[config.mk]
export PLATFORM = ihp-sg13g2
export DESIGN_NAME = ir_packet_sequencer
export DESIGN_NICKNAME = d
export VERILOG_FILES = /design/src/rtl/ir_packet_sequencer.sv
export SDC_FILE = /design/constraint.sdc
export NUM_CORES = 1
export LEC_CHECK = 0
export BUFFER_PORTS_ARGS = -buffer_cell sg13g2_buf_2
export CAP_MARGIN = 40
export CORE_MARGIN = 17
export CORE_UTILIZATION = 50
export DETAILED_ROUTE_END_ITERATION = 10
export PLACE_DENSITY = 0.69
export SLEW_MARGIN = 15
export SYNTH_ARGS = -nofsm -noshare
export SYNTH_HDL_FRONTEND = slang
export SYNTH_SLANG_ARGS = --single-unit
[constraint.sdc]
create_clock -name CLK -period 2.5 [get_ports CLK]
set_input_delay 0.25 -clock CLK [delete_from_list [all_inputs] [get_ports CLK]]
set_output_delay 0.25 -clock CLK [all_outputs]
set_load 0.01 [all_outputs]
[src/rtl/ir_packet_sequencer.sv]
// Sequences one IR car-control packet (start, car-select, four command bits, each followed
// by a gap) by restarting the carrier generator per segment and counting its period strobes.
module ir_packet_sequencer #(
    parameter int START_BURST    = 88,
    parameter int CAR_BURST      = 22,
    parameter int GAP            = 40,
    parameter int ASSERT_BURST   = 44,
    parameter int DEASSERT_BURST = 22,
    parameter int CNT_WIDTH      = 8
) (
    input  logic       CLK,
    input  logic       RST,
    input  logic       SEND,
    input  logic [3:0] COMMAND,
    input  logic       Pulse_Strobe,
    output logic       pack_gen_EN,
    output logic       pack_strobe,
    output logic       IR_GATE,
    output logic       BUSY,
    output logic       DONE
);

    // Zero-length segments would never end, so they are stretched to one period.
    localparam logic [CNT_WIDTH:0] L_START = (CNT_WIDTH+1)'((START_BURST    == 0) ? 1 : START_BURST);
    localparam logic [CNT_WIDTH:0] L_CAR   = (CNT_WIDTH+1)'((CAR_BURST      == 0) ? 1 : CAR_BURST);
    localparam logic [CNT_WIDTH:0] L_GAP   = (CNT_WIDTH+1)'((GAP            == 0) ? 1 : GAP);
    localparam logic [CNT_WIDTH:0] L_ONE   = (CNT_WIDTH+1)'((ASSERT_BURST   == 0) ? 1 : ASSERT_BURST);
    localparam logic [CNT_WIDTH:0] L_ZERO  = (CNT_WIDTH+1)'((DEASSERT_BURST == 0) ? 1 : DEASSERT_BURST);

    typedef enum logic [2:0] {S_IDLE, S_START, S_GAP, S_CARSEL, S_CMD} state_t;

    state_t               state_q, state_d;
    logic [2:0]           seg_q, seg_d;
    logic [CNT_WIDTH-1:0] cnt_q;
    logic [3:0]           cmd_q;
    logic                 strobe_q, echo_q, en_q, gate_q, done_q;

    logic [CNT_WIDTH:0]   seg_len, cnt_inc;
    logic [1:0]           bit_idx;
    logic                 tick, seg_end, adv;

    // seg_q records the last burst finished: 0 = start, 1 = car-select, 2..5 = bit0..bit3.
    always_comb begin
        bit_idx = 2'(seg_q - 3'd1);
        case (state_q)
            S_START:  seg_len = L_START;
            S_CARSEL: seg_len = L_CAR;
            S_CMD:    seg_len = cmd_q[bit_idx] ? L_ONE : L_ZERO;
            default:  seg_len = L_GAP;
        endcase
        tick    = Pulse_Strobe && !echo_q && (state_q != S_IDLE);
        cnt_inc = {1'b0, cnt_q} + (CNT_WIDTH+1)'(1);
        seg_end = tick && (cnt_inc >= seg_len);

        state_d = state_q;
        seg_d   = seg_q;
        adv     = 1'b0;
        case (state_q)
            S_IDLE: if (SEND) begin
                state_d = S_START;
                seg_d   = 3'd0;
                adv     = 1'b1;
            end
            S_START: if (seg_end) begin
                state_d = S_GAP;
                seg_d   = 3'd0;
                adv     = 1'b1;
            end
            S_CARSEL: if (seg_end) begin
                state_d = S_GAP;
                seg_d   = 3'd1;
                adv     = 1'b1;
            end
            S_CMD: if (seg_end) begin
                state_d = S_GAP;
                seg_d   = seg_q + 3'd1;
                adv     = 1'b1;
            end
            S_GAP: if (seg_end) begin
                adv = 1'b1;
                if (seg_q == 3'd0)      state_d = S_CARSEL;
                else if (seg_q == 3'd5) state_d = S_IDLE;
                else                    state_d = S_CMD;
            end
            default: state_d = S_IDLE;
        endcase
    end

    // Outputs are registered from the next state so they line up with the state they describe.
    always_ff @(posedge CLK or posedge RST) begin
        if (RST) begin
            state_q  <= S_IDLE;
            seg_q    <= '0;
            cnt_q    <= '0;
            cmd_q    <= '0;
            strobe_q <= 1'b0;
            echo_q   <= 1'b0;
            en_q     <= 1'b0;
            gate_q   <= 1'b0;
            done_q   <= 1'b0;
        end else begin
            state_q <= state_d;
            seg_q   <= seg_d;
            if (state_q == S_IDLE && SEND) cmd_q <= COMMAND;
            if (adv)       cnt_q <= '0;
            else if (tick) cnt_q <= cnt_q + CNT_WIDTH'(1);
            strobe_q <= adv && (state_d != S_IDLE);
            echo_q   <= strobe_q;
            en_q     <= (state_d != S_IDLE);
            gate_q   <= (state_d == S_START) || (state_d == S_CARSEL) || (state_d == S_CMD);
            done_q   <= adv && (state_d == S_IDLE);
        end
    end

    assign pack_gen_EN = en_q;
    assign BUSY        = en_q;
    assign pack_strobe = strobe_q;
    assign IR_GATE     = gate_q;
    assign DONE        = done_q;

endmodule

Word level (Yosys, flattened, before mapping)
Cells that the tools add are included.
- input bits: 8
- output and inout port bits: 5
- word-level logic and storage cells: 66
- register bits after elaboration: 23
- $lt $le $gt $ge: 2
- $add $sub $neg: 4
- equal/unequal tests: 12
- muxes and demuxes: 20
- reduce and logical (&&, ||, !) cells: 19
- operator list (operator ; count):
    3-bit two-way mux ; 9
    7-bit one-hot mux with 3 select lines ; 1
    8-bit two-way mux ; 2
    3-bit one-hot mux with 4 select lines ; 1
    8-bit by 1-bit adder with 9-bit output, second input constant ; 1
    3-bit by 2-bit equality test with 1-bit output, second input constant ; 3
    3-bit equality test, second input constant ; 3
    9-bit greater-or-equal comparator ; 1
    3-bit zero test ; 3
    3-bit one-hot mux with 3 select lines ; 1
    8-bit by 1-bit adder with 8-bit output, second input constant ; 1
    2-bit inequality test, second input constant ; 4
    3-bit by 1-bit equality test with 1-bit output, second input constant ; 2
    1-bit logical AND ; 6
    6-bit two-way mux ; 1
    3-bit nonzero test ; 2
    5-bit AND reduction ; 1
    4-bit nonzero test ; 1
    4-bit OR reduction ; 1
    3-bit by 1-bit adder with 3-bit output, second input constant ; 1
    2-bit by 3-bit < comparator with 1-bit output, second input constant ; 1
    1-bit two-way mux ; 3
    3-bit OR reduction ; 1
    1-bit binary-select mux with 2-bit select ; 1
    other kinds (5) ; 6

Longest topological paths before layout
- depth in word-level cells: 12
- mapped depth: 11
- mapped depth without buffers: 8

Worst setup path before layout
Ideal clock, no wire load.
- kind: register -> register
- start: reg seg_q[0]
- end: reg cnt_q[3]
- data arrival time: 1.318 ns
- setup time: 0.125 ns
- setup slack: 1.057 ns
- stages on the path, launching flop included: 12
- cells stage by stage: dfrbpq_1 > buf_8 > mux4_1 > nand3_1 > a21oi_1 > or3_2 > a21o_1 > a21o_1 > buf_8 > a22oi_1 > buf_4 > a21oi_1
- cells in the longest elaborated chain, start to end: 10
- ends and longest elaborated chain (element ; RTL line ; text):
    start, declared ; 33 ; logic [2:0] seg_q, seg_d;
    start signal, assigned ; 103 ; seg_q <= seg_d;
    2-bit by 1-bit subtractor with 2-bit output (*) ; 44 ; bit_idx = 2'(seg_q - 3'd1);
    1-bit binary-select mux with 2-bit select (*) ; 48 ; S_CMD: seg_len = cmd_q[bit_idx] ? L_ONE : L_ZERO;
    1-bit two-way mux (implied by the code) (*) ; 48 ;
    6-bit two-way mux (*) ; 48 ;
    7-bit one-hot mux with 3 select lines (*) ; 45 ; case (state_q)
    9-bit greater-or-equal comparator (*) ; 53 ; seg_end = tick && (cnt_inc >= seg_len);
    1-bit logical AND (*) ; 53 ;
    1-bit two-way mux (*) ; n/a ;
    1-bit one-hot mux with 2 select lines (*) ; 58 ; case (state_q)
    8-bit two-way mux or 2-bit nonzero test (tied branches) ; n/a ;
    end signal, assigned ; 106 ; else if (tick) cnt_q <= cnt_q + CNT_WIDTH'(1);
    end, declared ; 34 ; logic [CNT_WIDTH-1:0] cnt_q;
Every way passes the cells marked *; elsewhere a longest branch is shown, timed or not. The select of a mux whose other input is x is not followed.
A chain may end at the register's enable or synchronous reset.

Final worst setup path
- start: reg state_q[2]
- end: reg en_q (netlist: BUSY)
- cells in the longest elaborated chain, start to end: 7
- ends and longest elaborated chain (element ; RTL line ; text):
    start, declared ; 32 ; state_t state_q, state_d;
    start signal, assigned ; 102 ; state_q <= state_d;
    3-bit equality test, or another cell as far along ; 45, 58 ;
    7-bit one-hot mux with 3 select lines ; 45 ;
    9-bit greater-or-equal comparator ; 53 ;
    1-bit logical AND ; 53 ;
    3-bit two-way mux (on tied branches) ; n/a ;
    3-bit one-hot mux with 3 select lines (*) ; 58 ;
    3-bit nonzero test (*) ; 109 ; en_q <= (state_d != S_IDLE);
    end signal, assigned ; 109 ;
    end, declared ; 36 ; logic strobe_q, echo_q, en_q, gate_q, done_q;
Every way passes the cells marked *; elsewhere a longest branch is shown, timed or not.

==> summary.txt <==
STA
  • Min Hold Slack: 0.2279 ns
  • Hold Vio Cnt, Final: 0
  • Final setup TNS: 0 ns
  • Slew HR: 86.50%
  • Worst clock skew: 0.005175 ns
  • Slew @ Worst Pin: 0.3386 ns
  • RSZ-0062 raised after global routing: no
  • Final setup fails: 0
  • Fmax: 554.8 MHz
  • Slack of the critical path: 0.6974 ns
  • Min Tclk post-route: 1.803 ns
  • Tcrit/Tclk final: 72.10%
  • Fin. max-slew vios: 0
  • Max-fanout violation count: 0

Yosys
  • Ys Warns: 1
  • Main synth FF type: dfrbpq_1
  • Cells after synthesis: 160
  • Syn Nets: 168
  • Most common cell in the synthesized netlist: dfrbpq_1
  • Sequential fraction of the synthesis area: 43.49%
  • Syn Area/Cell: 16.19 um^2
  • Area share of the largest cell type after synthesis: 43.49%
  • Post-synth cell types: 33
  • Top cells by count, synth: dfrbpq_1, nor2_1, o21ai_1, a21oi_1, nand2_1
  • Area leader, netlist: dfrbpq_1
  • Top area cells in the synthesized netlist: dfrbpq_1, o21ai_1, nor2_1, buf_8, a21oi_1
  • Cell area after synthesis: 0.002591 mm^2
  • Yosys reg bits: 23

Die
  • Core area: 0.004866 mm^2
  • Starting Density: 53.24%
  • Top-Level Pins: 13
  • Num rows: 18
  • Die area: 0.01123 mm^2
  • Number of well taps: 0
  • Die Wd: 106.0 um
  • Die Y-Extent: 106.0 um

Clock network
  • Clk sinks: 23
  • Hold_buf cts: 0
  • CTS Buffer Depth: 2
  • Root buffer cell: buf_4
  • Cts repair resizes: 0
  • CTS tree: built
  • CTS buffer count: 5
  • Skew-Pair Late Insertion Delay: 0.19 ns
  • # Post-CTS Setup Buffers: 0
  • H-tree depth: 2
  • Clk pin slew, worst setup/hold paths: 0.05 ns

Drt
  • DR vias: 1,191
  • Initial drt markers: 89
  • DRT Wirelength: 4311 um
  • Via/cell ratio: 6.654
  • WL per Instance: 24.08 um
  • DRT Pass-1 Iters: 4
  • Post-DRT Antenna Nets: 0
  • DRC viols: 0

Min path
  • Worst Hold Class: reg2reg
  • Worst Hold Depth: 0

Run status
  • Status: completed

Global routing
  • GRT Residual Overflow: 0
  • Global-route wire length before repair: 7063 um
  • Metal2 Use GR: 14.54%
  • Global-route track usage on Metal4: 0%
  • Global Route Usage Sum: 5.654%
  • Vias in the first global route: 1,217
  • Metal3 usage: 8.770%
  • GR peak layer: Metal2
  • Initial antenna violation count: 0
  • Largest net degree at the start of global routing: 9

Placed design
  • Global placer's final weighted congestion: 0.4698
  • Dpl hpwl: 3277 um
  • Port Buf Inserts: 12
  • Place WS: 0.7417 ns
  • Placed cells: 173

Flow run
  • Max Cap Viol: 0

Cells and area
  • Final net count: 188
  • Ant. Diodes: 0
  • Post-layout util: 55.59%
  • Share of layout cells above drive strength 1: 13.97%
  • Layout area overhead: 4.412%
  • Non-filler cells, final: 179

Power
  • Peak supply drop: 0.01088 V
  • Cell internal pwr: 900.6 uW
  • Combinational fraction of design power: 29.2%
  • Reg power frac: 58.6%
  • Leakage power total: 0.1491 uW
  • Clock power frac: 12.2%
  • Switch Pwr: 364.3 uW
  • Power Density: 467.6 mW/mm^2
  • Sw Share: 28.80%

Setup path
  • CP top delay family: compound AO/OA/AOI/OAI gates
  • CP Launch Type: flop
  • Worst-path cell chain: buf_1 > buf_1 > nand3b_1 > nand2_1 > a221oi_1 > and4_1 > a21o_1 > a21o_1 > buf_1 > o21ai_1 > nand3b_1
  • Worst EP required: 2.56 ns
  • Delay of the slowest critical-path stage: 0.27 ns
  • Critical Path AT: 1.86 ns
  • Crit end category: flop
  • Critical path type: reg2reg
  • Most frequent CP cell: buf_1
  • Critical Path Slowest Stage Cell: dfrbpq_1
  • CP max FO: 8
  • Critical Path Stages: 11
  • Worst Path Buf+Inv: 3
  • R2r worst-path depth: 11
[flip-flops by register name, summed over array words and instances (netlist names)]
signal,count
BUSY,1
pack_strobe,1
echo_q,1
DONE,1
IR_GATE,1
state_q,3
seg_q,3
cnt_q,8
cmd_q,4
[area by class of cell]
| cell class | instances | area [um^2] |
|---|---|---|
| Clock buffer | 5 | 72.58 |
| Clock inverter | 1 | 5.443 |
| Fill cell | 264 | 2161 |
| Inverter | 8 | 43.55 |
| Multi-Input combinational cell | 122 | 1290 |
| Sequential cell | 23 | 1127 |
| Timing Repair Buffer | 20 | 166.9 |
[per-layer routing]
layer	wire [um]	share of wire, %
Metal2	2254	52
Metal3	1895	44
Metal4	160	3.7
Metal5	0	0
[worst paths after layout]
kind | slack, ns | to | startpoint
worst max-delay path | 0.70 | BUSY | state_q[2]
worst min-delay path | 0.23 | echo_q | pack_strobe
worst max register to register | 0.70 | BUSY | state_q[2]
worst min register to register | 0.23 | echo_q | pack_strobe
max in group asynchronous | 1.68 | BUSY | RST
min in group asynchronous | 0.33 | pack_strobe | RST
[worst register-to-register path: stages, from the launching register on]
cell      delay (ns)
dfrbpq_1        0.27
buf_1           0.15
buf_1           0.14
nand3b_1        0.10
nand2_1         0.06
a221oi_1        0.13
and4_1          0.18
a21o_1          0.12
a21o_1          0.11
buf_1           0.16
o21ai_1         0.12
nand3b_1        0.12
[power by group through the flow]
stage / sequential, uW / combinational (uW) / clock [uW]
2_1_floorplan: 723 / 293 / 0
3_3_place_gp: 741 / 354 / 0
3_5_place_dp: 746 / 364 / 0
4_1_cts: 740 / 366 / 160
5_1_grt: 752 / 407 / 172
6_report: 741 / 369 / 154
[cell usage in the layout, fill, tap and decap left out, types with 2 or more instances in the layout]
| cell | instances |
|---|---|
| buf_1 | 8 |
| a21oi_1 | 10 |
| a21o_1 | 5 |
| nand2_1 | 9 |
| xnor2_1 | 5 |
| o21ai_1 | 16 |
| a22oi_1 | 4 |
| or3_2 | 2 |
| nor3_1 | 4 |
| dfrbpq_1 | 23 |
| buf_4 | 5 |
| nand3_1 | 6 |
| nand4_1 | 6 |
| inv_1 | 9 |
| buf_2 | 12 |
| and2_1 | 2 |
| or3_1 | 3 |
| nand3b_1 | 2 |
| nor2_1 | 16 |
| nand2_2 | 2 |
| nor2b_1 | 6 |
| nand2b_1 | 5 |
| mux2_1 | 4 |
| and4_1 | 2 |
| xor2_1 | 5 |
[kinds of logic (layout without fill, tap and decap cells)]
family	Yosys count	after routing	synth area share, %
AOI/OAI and AO/OA	37	37	14.35
xor gates and xnor gates	10	10	5.603
buffers and inverters	15	34	6.723
DFF	23	23	43.49
muxes	6	6	5.042
and+or+nand+nor	69	69	24.79
[metrics by stage]
step / area, um^2 / total power, uW
final: 2705 / 1265
after detailed placement: 2627 / 1109
after global routing: 2705 / 1332
after CTS: 2705 / 1266
after global placement: 2627 / 1095
after floorplan: 2591 / 1016
Power figures use the tool's default switching activity.
